<file path="config.mk">
export PLATFORM = asap7
export DESIGN_NAME = hand_score_tracker
export DESIGN_NICKNAME = d
export VERILOG_FILES = /design/src/rtl/hand_score_tracker.sv
export SDC_FILE = /design/constraint.sdc
export NUM_CORES = 1
export LEC_CHECK = 0
export BUFFER_PORTS_ARGS = -buffer_cell BUFx2_ASAP7_75t_R
export CAP_MARGIN = 20
export CORE_ASPECT_RATIO = 1.75
export CORE_MARGIN = 1
export CORE_UTILIZATION = 25
export CORNER = WC
export DETAILED_ROUTE_END_ITERATION = 8
export GPL_TIMING_DRIVEN = 0
export PLACE_DENSITY_LB_ADDON = 0.12
export SYNTH_ARGS = -nofsm -noshare
export SYNTH_HDL_FRONTEND = slang
export SYNTH_SLANG_ARGS = --single-unit
</file>
<file path="constraint.sdc">
# times in ps, capacitances in fF
create_clock -name CLOCK_50 -period 1090 [get_ports CLOCK_50]
set_input_delay 218 -clock CLOCK_50 [delete_from_list [all_inputs] [get_ports CLOCK_50]]
set_output_delay 218 -clock CLOCK_50 [all_outputs]
set_load 2 [all_outputs]
</file>
<file path="src/rtl/hand_score_tracker.sv">
// Running blackjack hand totals for player 1, player 2 and dealer, packed for the LCD
// numbers bus, with bust/blackjack flags and dealer hole-card masking.
module hand_score_tracker #(
    parameter int unsigned SAT_LIMIT = 31,
    parameter int unsigned MAX_CARDS = 7
) (
    input  logic        CLOCK_50,
    input  logic        reset,
    input  logic        card_valid,
    output logic        card_ready,
    input  logic [3:0]  card_rank,
    input  logic [1:0]  card_dest,
    input  logic        clear_hands,
    input  logic        hide_hole,
    output logic [29:0] numbers,
    output logic [2:0]  bust,
    output logic [2:0]  blackjack,
    output logic        card_error
);

    localparam int unsigned SW    = 5;
    localparam int unsigned CW    = 3;
    localparam int unsigned HANDS = 3;

    typedef enum logic [1:0] {IDLE, ADD, CLR} state_t;

    state_t                    state_q, state_d;
    logic [3:0]                rank_q, rank_d;
    logic [1:0]                dest_q, dest_d;
    logic                      err_q, err_d;
    logic [HANDS-1:0][SW-1:0]  sum_q, sum_d;
    logic [HANDS-1:0]          ace_q, ace_d;
    logic [HANDS-1:0][CW-1:0]  cnt_q, cnt_d;
    logic [SW-1:0]             up_q, up_d;
    logic                      upace_q, upace_d;
    logic [29:0]               numbers_d;
    logic [2:0]                bust_d, blackjack_d;

    logic                      hs;
    logic                      full_in;
    logic                      discard_in;
    logic [3:0]                val;
    logic [SW:0]               ext;

    function automatic logic [SW-1:0] hand_max(input logic [SW-1:0] s, input logic a);
        return (a && s <= 5'd11) ? s + 5'd10 : s;
    endfunction

    assign card_ready = (state_q == IDLE) && !clear_hands && !reset;
    assign hs         = card_valid && card_ready;
    assign val        = (rank_q == 4'd1) ? 4'd1 : ((rank_q > 4'd10) ? 4'd10 : rank_q);

    // A full target hand is only meaningful for the three legal destinations
    always_comb begin
        full_in = 1'b0;
        for (int i = 0; i < HANDS; i++) begin
            if (card_dest == 2'(i) && cnt_q[i] == CW'(MAX_CARDS)) full_in = 1'b1;
        end
    end

    assign discard_in = (card_rank == 4'd0) || (card_rank > 4'd13) ||
                        (card_dest == 2'd3) || full_in;

    // Next-state and hand bookkeeping
    always_comb begin
        state_d = state_q;
        rank_d  = rank_q;
        dest_d  = dest_q;
        err_d   = 1'b0;
        sum_d   = sum_q;
        ace_d   = ace_q;
        cnt_d   = cnt_q;
        up_d    = up_q;
        upace_d = upace_q;
        ext     = '0;
        unique case (state_q)
            IDLE: begin
                if (clear_hands) begin
                    state_d = CLR;
                end else if (hs) begin
                    rank_d  = card_rank;
                    dest_d  = card_dest;
                    err_d   = discard_in;
                    state_d = ADD;
                end
            end
            ADD: begin
                state_d = IDLE;
                for (int i = 0; i < HANDS; i++) begin
                    if (!err_q && dest_q == 2'(i)) begin
                        ext      = {1'b0, sum_q[i]} + (SW+1)'(val);
                        sum_d[i] = (ext > (SW+1)'(SAT_LIMIT)) ? SW'(SAT_LIMIT) : ext[SW-1:0];
                        cnt_d[i] = cnt_q[i] + CW'(1);
                        if (rank_q == 4'd1) ace_d[i] = 1'b1;
                        if (i == 2 && cnt_q[i] == '0) begin
                            up_d    = SW'(val);
                            upace_d = (rank_q == 4'd1);
                        end
                    end
                end
            end
            CLR: begin
                state_d = IDLE;
                sum_d   = '0;
                ace_d   = '0;
                cnt_d   = '0;
                up_d    = '0;
                upace_d = 1'b0;
            end
            default: state_d = IDLE;
        endcase
    end

    // Display fields follow the next-state totals so they appear right after ADD
    always_comb begin
        numbers_d   = '0;
        bust_d      = '0;
        blackjack_d = '0;
        for (int i = 0; i < HANDS; i++) begin
            if (i == 2 && hide_hole) begin
                numbers_d[i*10 +: 5]     = hand_max(up_d, upace_d);
                numbers_d[i*10 + 5 +: 5] = up_d;
            end else begin
                numbers_d[i*10 +: 5]     = hand_max(sum_d[i], ace_d[i]);
                numbers_d[i*10 + 5 +: 5] = sum_d[i];
            end
            bust_d[i]      = sum_d[i] > 5'd21;
            blackjack_d[i] = (cnt_d[i] == CW'(2)) && (hand_max(sum_d[i], ace_d[i]) == 5'd21);
        end
    end

    always_ff @(posedge CLOCK_50 or posedge reset) begin
        if (reset) begin
            state_q    <= IDLE;
            rank_q     <= '0;
            dest_q     <= '0;
            err_q      <= 1'b0;
            sum_q      <= '0;
            ace_q      <= '0;
            cnt_q      <= '0;
            up_q       <= '0;
            upace_q    <= 1'b0;
            numbers    <= '0;
            bust       <= '0;
            blackjack  <= '0;
        end else begin
            state_q    <= state_d;
            rank_q     <= rank_d;
            dest_q     <= dest_d;
            err_q      <= err_d;
            sum_q      <= sum_d;
            ace_q      <= ace_d;
            cnt_q      <= cnt_d;
            up_q       <= up_d;
            upace_q    <= upace_d;
            numbers    <= numbers_d;
            bust       <= bust_d;
            blackjack  <= blackjack_d;
        end
    end

    assign card_error = err_q;

endmodule

</file>
==> results_dict.tcl, run 1 <==
set metrics [dict create \
    arrival_ps 925 \
    area.growth.synth_to_final_pct 21.6 \
    antenna_cells 0 \
    yosys-top-cells-area "DFFASRHQNx1 (40%), INVx1 (5.0%), AO21x1 (4.7%), NAND2x1 (4.2%), OR3x1 (3.8%)" \
    fp.dieArea_um2 318 \
    final-hold-violation-count 0 \
    tns_ps 0 \
    final_max_slew_viol_count 0 \
    fmax_ghz 1.17 \
    cts_resized 0 \
    seq_area_frac_synth_pct 39.7 \
    drcViolationCount 0 \
    rsz0062_at_grt "false" \
    status "completed" \
    dpl_worst_slack_ps 242 \
    track_usage_pct 6.15 \
    maxSlewHeadroom_pct 56.0 \
    drtIter0Drc 64 \
    die_w_um 13.9 \
    dp_hpwl_mm 1.21 \
    grt_pass1_vias 4337 \
    wl_mm 1.53 \
    yosysTopAreaCell "DFFASRHQNx1" \
    cts_tree "done" \
    grt_pass1_wl_mm 2.36 \
    tightest_slew_ps 141 \
    route.vias.total 4529 \
    clock-root-buffer "BUFx4" \
    ys_types 42 \
    layout.cells.non_filler 754 \
    maxCapViolations 0 \
    synthCells 473 \
    syn_area_um2 62.1 \
    drive_gt1_share_pct 33.2 \
    ant_nets 0 \
    synth_seq_cells 65 \
    fp.dieH_um 22.8 \
    synth_top_area_share_pct 39.7 \
    io_pins 49 \
    worstPathRequired_ps 1159 \
    power.density_nw_per_um2 1690 \
    setup_ws_ps 234 \
    clock-sinks 65 \
    core-area_um2 244 \
    dr.pass1.iters 3 \
    finalCritPeriodShare_pct 78.5 \
    worstSetupStartpointType "flip-flop" \
    critical_path_class "flip-flop to flip-flop" \
    finClkSkew_ps 6.61 \
    worst_ir_drop_vdd_uv 380 \
    viasPerCell 6.01 \
    start_util_pct 25.5 \
    gp_congestion 0.538 \
    clk_path_buf_depth 2 \
    cts_setup_buffers 0 \
    hold_class "flip-flop to flip-flop" \
    critPathMaxFanout 10 \
    finalNetCount 612 \
    p_leak_nw 874 \
    wl_per_cell_um 2.03 \
    holdBufCountCts 0 \
    cts_buffers 9 \
    setup_viol 0 \
    ys_warn_count 1 \
    period_minus_slack_ps 856 \
    clock_latency_ps 97 \
    grt_overflow 0 \
    crit_path_end_kind "flip-flop" \
    rows 76 \
    synth.avg_cell_area_um2 0.131 \
    clk_pin_slew_ps 35 \
    grt_max_degree 29 \
    port_buffers 47 \
    dp_cells 738 \
    htree_levels 3 \
]
-- sequential cells by signal, summed over array words and instances, names as in the netlist --
register	flops
dest_q	2
cnt_q	9
bust	3
state_q	2
ace_q	3
numbers	19
card_error	1
up_q	5
blackjack	3
upace_q	1
rank_q	4
sum_q	13
-- where the power goes --
group	switching [W]	total, W	internal (W)
Combinational	0.0000233	0.0000407	0.0000167
Clock	0.0000207	0.0000473	0.0000266
Sequential	0.00000222	0.0000398	0.0000374
-- stage by stage --
step	instance area (um^2)	util [%]	total power, W	hold WS [ps]
after detailed placement	73.4	30.1	0.0000817	83.9
after global routing	75.5	31.0	0.000134	86.4
after CTS	75.5	31.0	0.000130	85.6
after floorplan	64.9	-	0.0000736	78.8
after global placement	72.7	29.8	0.0000810	85.6
final	75.5	31.0	0.000128	83.4
-- worst max-delay path: stages, from the launching register on --
cell,delay (ps)
DFFASRHQNx1,116
BUFx4f,52
BUFx12f,37
OA21x2,47
INVx1,55
FAx1,69
AO21x1,47
OA211x2,52
OR4x1,70
OR3x1,49
OA211x2,51
BUFx6f,32
NOR2x2,27
AND4x1,50
OA211x2,42
BUFx6f,23
-- cell families after synthesis --
family / Yosys count / share of synthesized area (%)
other cells: 1 / 0.0705
simple gates: 157 / 23.5
flops: 65 / 39.7
fa+ha+maj: 9 / 2.37
buf+inv: 119 / 11.7
compound gates: 113 / 20.4
xor+xnor: 9 / 2.33
-- synth_stat cells, drive strengths merged --
library cell	count
INV	77
DFFASRHQN	65
BUF	42
AO21	34
NAND2	30
OR3	27
OA21	23
NOR2	22
AND2	20
AND3	18
AND4	16
OAI21	15
AOI21	14
OA211	12
OR2	8
OR4	8
XNOR2	8
MAJ	5
AOI221	4
FA	4
AND5	3
NAND3	3
OAI22	3
AO221	2
OA22	2
OA31	2
AO32	1
AO33	1
NOR3	1
OR5	1
TIEHI	1
XOR2	1
-- cell type report --
type	instances	area, um^2
plain buffers	42	3.76
clock buffers	14	1.91
clock inverters	2	0.160
fillers	1228	168
inverters	77	3.50
multi-input cells	288	30.2
flip-flops and latches	65	24.6
well taps	152	4.43
tie cells	65	2.84
repair buffers	49	4.07
-- worst paths after layout --
| path | startpoint | end | slack [ps] | cells past startpoint |
|---|---|---|---|---|
| min reg2reg | ace_q[0] | ace_q[0] | 83 | 1 |
| min in group asynchronous | reset | cnt_q[1] | 136 | 2 |
| min | ace_q[0] | ace_q[0] | 83 | 1 |
| max | rank_q[3] | blackjack[1] | 234 | 15 |
| max reg2reg | rank_q[3] | blackjack[1] | 234 | 15 |
| max in group asynchronous | reset | blackjack[0] | 853 | 3 |
-- metal layers --
layer / GRT usage (%) / vias to the layer above / wire, um
M6: 0 / 0 / 0
M3: 15.1 / 157 / 938
M7: 0 / - / 0
M5: 2.58 / 0 / 58
M2: 9.96 / 2586 / 472
M4: 1.75 / 45 / 63
M1: - / 1741 / -
-- cells in the final DEF, fill, tap and decap left out, types with 3 or more instances in the layout --
| cell | Yosys | final |
|---|---|---|
| BUFx10 | 0 | 4 |
| AO21x1 | 33 | 33 |
| INVx1 | 71 | 70 |
| TIEHIx1 | 1 | 65 |
| AOI221x1 | 4 | 4 |
| NAND3x1 | 3 | 3 |
| OA211x2 | 12 | 12 |
| OAI22x1 | 3 | 3 |
| OR4x1 | 8 | 8 |
| BUFx2 | 32 | 79 |
| AND5x1 | 3 | 3 |
| INVx2 | 5 | 5 |
| OAI21x1 | 15 | 15 |
| AND2x2 | 20 | 20 |
| NOR2x1 | 21 | 21 |
| FAx1 | 4 | 4 |
| MAJx2 | 5 | 5 |
| BUFx4 | 0 | 9 |
| AND3x1 | 17 | 17 |
| BUFx6f | 6 | 6 |
| DFFASRHQNx1 | 65 | 65 |
| AND4x1 | 15 | 15 |
| INVx3 | 1 | 3 |
| OR3x1 | 27 | 27 |
| OR2x2 | 8 | 8 |
| NAND2x1 | 30 | 30 |
| AOI21x1 | 14 | 14 |
| XNOR2x2 | 8 | 8 |
| OA21x2 | 23 | 23 |
Note: power is estimated with default switching activity, not from simulation.
==> run 2, diff against run 1 <==
==> constraint.sdc (replaced) <==
# times in ps, capacitances in fF
create_clock -name CLOCK_50 -period 720 [get_ports CLOCK_50]
set_input_delay 144 -clock CLOCK_50 [delete_from_list [all_inputs] [get_ports CLOCK_50]]
set_output_delay 144 -clock CLOCK_50 [all_outputs]
set_load 2 [all_outputs]
==> run 2 against run 1 <==
Clock skew is 0.77 ps higher. Clock power is 32% higher. Critical path type unchanged. Critical path depth is 2 higher. Sequential cell count stayed put. Wire length is 1.4% higher. Cell area is 2.8% higher. Clock-buffer cell count is 1 lower. Power is 50% higher. Global-route usage hardly changed. First-iteration DRC count is 28% higher. Cell count is 4.0% higher. Register-to-register slack worse by 230 ps. Largest power group is now combinational cells. Largest cell class unchanged.
==> results_dict.tcl, run 2 (synthesis gave the netlist of run 1 again) <==
set metrics [dict create \
    final-hold-violation-count 0 \
    status "completed" \
    critical_path_class "flip-flop to flip-flop" \
    port_buffers 47 \
    arrival_ps 779 \
    finalCritPeriodShare_pct 99.8 \
    post-route-cell-area_um2 77.6 \
    endpoint "numbers[22]" \
    worstReg2RegEnd "numbers[22]" \
    period_minus_slack_ps 718 \
    setup_viol 0 \
    n_fill_cell 1241 \
    p_leak_nw 915 \
    rsz0062_at_grt "true" \
    top_usage_layer "M3" \
    htree_levels 3 \
    grt_pass1_wl_mm 2.39 \
    fp.dieH_um 22.8 \
    wl_m2_um 526 \
    grt_overflow 0 \
    crit_path_max_incr_delay_ps 103 \
    rrSetupSlack_ps 2 \
    cts_tree "done" \
    dp_hpwl_mm 1.19 \
    drive_gt1_share_pct 37.8 \
    antenna_cells 0 \
    critPathMaxFanout 6 \
    ant_nets 0 \
    worstSetupStartpointType "flip-flop" \
    mostFrequentLayoutCells "BUFx2 (104), INVx1 (65), DFFASRHQNx1 (65), TIEHIx1 (65), AO21x1 (33)" \
    use_m2_pct 11.1 \
    dr_wl_m3_um 906 \
    drcViolationCount 0 \
    placed_area_um2 73.6 \
    grt_pass1_vias 4560 \
    grt_max_degree 29 \
    regMostFlops "numbers" \
    clk_pin_slew_ps 33 \
    clock-sinks 65 \
    dr.pass1.iters 3 \
    route.vias.total 4638 \
    cp-startpoint "rank_q[3]" \
    hold_class "input port to asynchronous set/reset pin" \
    worst_path_max_delay_cell "DFFASRHQNx1" \
    fmax_ghz 1.39 \
    m3_usage_pct 14.4 \
    use_m4_pct 1.86 \
    drtIter0Drc 82 \
    gp_congestion 0.524 \
    path_buf_inv 4 \
    track_usage_pct 6.17 \
    wl_mm 1.55 \
    clk_path_buf_depth 2 \
    tightest_slew_ps 130 \
    clock_latency_ps 97 \
    whs_ps 67.4 \
    viasPerCell 5.92 \
    cts_buffers 9 \
    largest_register_ffs 19 \
    layout_commonest_cell "BUFx2" \
    r2r-start "rank_q[3]" \
    worstPathRequired_ps 780 \
    clock-root-buffer "BUFx4" \
    io_pins 49 \
    reg.largest.list "numbers: 19 flops, sum_q: 13 flops, cnt_q: 9 flops" \
    power.density_nw_per_um2 2460 \
    finalNetCount 642 \
    wl_per_cell_um 1.98 \
    core-area_um2 244 \
    maxCapViolations 0 \
    path_depth 17 \
    m4WireLength_um 72 \
    critPathTopFamily "simple AND/OR/NAND/NOR gates" \
    start_util_pct 25.5 \
    maxSlewHeadroom_pct 59.5 \
    area.growth.synth_to_final_pct 25.0 \
    path_cells "BUFx3, AO21x2, NAND2x2, NOR2x2, INVx2, MAJx2, MAJx2, INVx2, FAx1, NAND2x1, AND3x1, AO21x1, AOI21x1, BUFx6f, AND4x1, OR3x1, OAI21x1" \
    fp.dieArea_um2 318 \
    die_w_um 13.9 \
    rows 76 \
    crit_path_end_kind "flip-flop" \
    worst_ir_drop_vdd_uv 601 \
    reg2reg_depth 17 \
    finClkSkew_ps 7.38 \
    final_max_slew_viol_count 0 \
]
==> run 2: timing repair <==
action | CTS | global route
endpoints found under the setup margin | 12 | 11
cloned | 0 | 0
resized for setup | 6 | 3
pin swaps | 10 | 20
hold buffers | 0 | 0
setup buffers | 23 | 13
==> run 2: area by class of cell <==
class | instances | area [um^2] | area share [%]
Sequential cell | 65 | 24.6 | 31.8
Clock buffer | 13 | 1.47 | 1.90
Buffer | 36 | 3.09 | 3.98
Tap cell | 152 | 4.43 | 5.71
Tie cell | 65 | 2.84 | 3.66
Timing Repair Buffer | 85 | 6.91 | 8.91
Clock inverter | 3 | 0.262 | 0.338
Multi-Input combinational cell | 288 | 30.3 | 39.1
Inverter | 77 | 3.59 | 4.62
==> run 2: power breakdown <==
group	total (W)	switching, W	leakage [nW]	internal, W
clock network	0.0000625	0.0000320	29.5	0.0000304
registers	0.0000600	0.00000326	125	0.0000566
logic	0.0000687	0.0000379	761	0.0000301
total	0.000191	0.0000732	915	0.000117
==> run 2: routing by layer <==
metal / up-vias / part of all wire, %
M1: 1800 / -
M2: 2671 / 34
M3: 132 / 58
M4: 35 / 4.6
M5: 0 / 3.1
M6: 0 / 0
M7: - / 0
==> run 2: stage by stage <==
| step | cells | worst slack [ps] | setup TNS (ps) | utilization [%] | total power (W) |
|---|---|---|---|---|---|
| after detailed placement | 738 | -68.7 | -407 | 30.2 | 0.000124 |
| after global placement | 736 | -69.6 | -394 | 29.9 | 0.000123 |
| after global routing | 784 | -18.1 | -70.3 | 31.8 | 0.000200 |
| after CTS | 775 | -15.2 | -30.6 | 31.7 | 0.000193 |
| after floorplan | 537 | -21.4 | -39.1 | - | 0.000112 |
| final | 784 | 1.66 | 0 | 31.8 | 0.000191 |
==> run 2: worst reg2reg max path, stage by stage, from the launching register on <==
cell and delay, ps:
DFFASRHQNx1 103, BUFx3 39, AO21x2 47, NAND2x2 28, NOR2x2 23, INVx2 14, MAJx2 33, MAJx2 36
INVx2 14, FAx1 88, NAND2x1 26, AND3x1 39, AO21x1 27, AOI21x1 34, BUFx6f 42, AND4x1 23
OR3x1 51, OAI21x1 16
==> run 2: worst min path at each step <==
stage                        start           end
after floorplan           ace_q[0]      ace_q[0]
after global placement    ace_q[0]      ace_q[0]
after detailed placement  ace_q[0]      ace_q[0]
after CTS                    reset  blackjack[1]
after global routing         reset  blackjack[1]
final                        reset       bust[1]
==> run 3, diff against run 2 <==
==> constraint.sdc (replaced) <==
# times in ps, capacitances in fF
create_clock -name CLOCK_50 -period 850 [get_ports CLOCK_50]
set_input_delay 170 -clock CLOCK_50 [delete_from_list [all_inputs] [get_ports CLOCK_50]]
set_output_delay 170 -clock CLOCK_50 [all_outputs]
set_load 2 [all_outputs]
==> run 3 against run 2 <==
Hold slack gained 16 ps. Critical path type unchanged. Cell count decreased by 3.3%. Cell area shrank 2.2%. Sequential cell count is the same. Combinational power fell by 23%. Largest cell class unchanged. Worst setup slack better by 40 ps. Global-route usage barely moved.
==> results_dict.tcl, run 3 (synthesis gave the netlist of run 1 again) <==
set metrics [dict create \
    status "completed" \
    hold_class "flip-flop to flip-flop" \
    cts_buffers 9 \
    clock-root-buffer "BUFx4" \
    largest_register_ffs 19 \
    final-hold-violation-count 0 \
    fp.dieArea_um2 318 \
    dp_hpwl_mm 1.21 \
    drive_gt1_share_pct 34.0 \
    crit_path_max_incr_delay_ps 116 \
    rows 76 \
    layout_commonest_cell "BUFx2" \
    clk_path_buf_depth 2 \
    reg.largest.list "numbers: 19 flops, sum_q: 13 flops, cnt_q: 9 flops" \
    critPathMaxFanout 10 \
    start_util_pct 25.5 \
    finClkSkew_ps 6.78 \
    fp.dieH_um 22.8 \
    setup_viol 0 \
    gp_congestion 0.538 \
    cts_tree "done" \
    drtIter0Drc 71 \
    fmax_ghz 1.24 \
    final_max_slew_viol_count 0 \
    regArea_um2 24.6 \
    worst_path_max_delay_cell "DFFASRHQNx1" \
    io_pins 49 \
    dp_cells 738 \
    ant_nets 0 \
    worst_ir_drop_vdd_uv 487 \
    grt_pass1_vias 4357 \
    clock_latency_ps 97 \
    dpl_worst_slack_ps 2.11 \
    final_util_pct 31.1 \
    core-area_um2 244 \
    setup_ws_ps 41.2 \
    n_fill_cell 1232 \
    regMostFlops "numbers" \
    power_w 0.000164 \
    power.density_nw_per_um2 2170 \
    finalCritPeriodShare_pct 95.2 \
    dr.pass1.iters 3 \
    p_leak_nw 881 \
    route.vias.total 4535 \
    viasPerCell 5.98 \
    path_cells "BUFx4f, BUFx12f, OA21x2, INVx2, FAx1, AO21x1, OA211x2, OR4x1, OR3x1, OA211x2, BUFx6f, NOR2x2, AND4x1, OA211x2, BUFx6f" \
    tightest_slew_ps 139 \
    port_buffers 47 \
    area.growth.synth_to_final_pct 22.2 \
    cpMostUsedCell "OA211x2" \
    worstPathRequired_ps 919 \
    clk_pin_slew_ps 34 \
    critical_path_class "flip-flop to flip-flop" \
    grt_pass1_wl_mm 2.37 \
    holdBufCountCts 0 \
    crit_path_end_kind "flip-flop" \
    layout.cells.non_filler 758 \
    rsz0062_at_grt "false" \
    htree_levels 3 \
    rrSetupSlack_ps 41 \
    wl_per_cell_um 2.03 \
    arrival_ps 878 \
    clock-sinks 65 \
    die_w_um 13.9 \
    grt_overflow 0 \
    antenna_cells 0 \
    grt_max_degree 29 \
    track_usage_pct 6.16 \
    wl_mm 1.54 \
    period_minus_slack_ps 809 \
    mostFrequentLayoutCells "BUFx2 (82), INVx1 (69), DFFASRHQNx1 (65), TIEHIx1 (65), AO21x1 (33)" \
    worstSetupStartpointType "flip-flop" \
    multi_input_area_um2 30.2 \
    finalNetCount 616 \
    drcViolationCount 0 \
    maxCapViolations 0 \
    maxSlewHeadroom_pct 56.7 \
]
## run 3: path summary, 6_finish.rpt
kind | start | to | depth (start not counted)
max in group asynchronous | reset | blackjack[0] | 3
hold / removal | ace_q[0] | ace_q[0] | 1
setup reg to reg | rank_q[3] | blackjack[1] | 15
setup / recovery | rank_q[3] | blackjack[1] | 15
min in group asynchronous | reset | cnt_q[1] | 2
hold reg to reg | ace_q[0] | ace_q[0] | 1
## run 3: repair_timing
item / CTS / global route
setup endpoints to repair: 2 / 5
hold endpoints to repair: 0 / 0
gates resized for setup: 0 / 2
pin swaps: 2 / 0
setup buffers: 4 / 0
## run 3: critical path: cells and delay by family, from the launching register on
family / cells / cell delay, ps
fa+ha+maj: 1 / 44
simple gates: 4 / 197
flops: 1 / 116
buf+inv: 5 / 180
compound gates: 5 / 235
## run 3: routing by layer
metal	global-route usage [%]	share of wire, %	routed length (um)
M2	9.96	31	470
M3	15.2	61	943
M4	1.75	4.2	65
M5	2.58	3.8	58
M6	0	0	0
M7	0	0	0
## run 3: report_power, final
part / internal (W) / switching [W] / total, W
registers: 0.0000480 / 0.00000285 / 0.0000510
clock network: 0.0000341 / 0.0000265 / 0.0000606
logic: 0.0000218 / 0.0000302 / 0.0000527
## run 3: metrics by stage
stage	cell area, um^2	hold WS [ps]	TNS [ps]
CTS	75.8	80.4	0
floorplan	64.9	78.8	0
global placement	72.7	85.6	-747
detailed placement	73.4	83.9	0
global route	75.8	76.6	0
finish	75.8	83.3	0
## run 3: cell type report
type                            count  share of cell area (%)
Buffer                             42                    4.96
Clock buffer                       14                    2.52
Clock inverter                      2                   0.211
Inverter                           77                    4.63
Multi-Input combinational cell    288                    39.8
Sequential cell                    65                    32.5
Tap cell                          152                    5.84
Tie cell                           65                    3.75
Timing Repair Buffer               53                    5.77
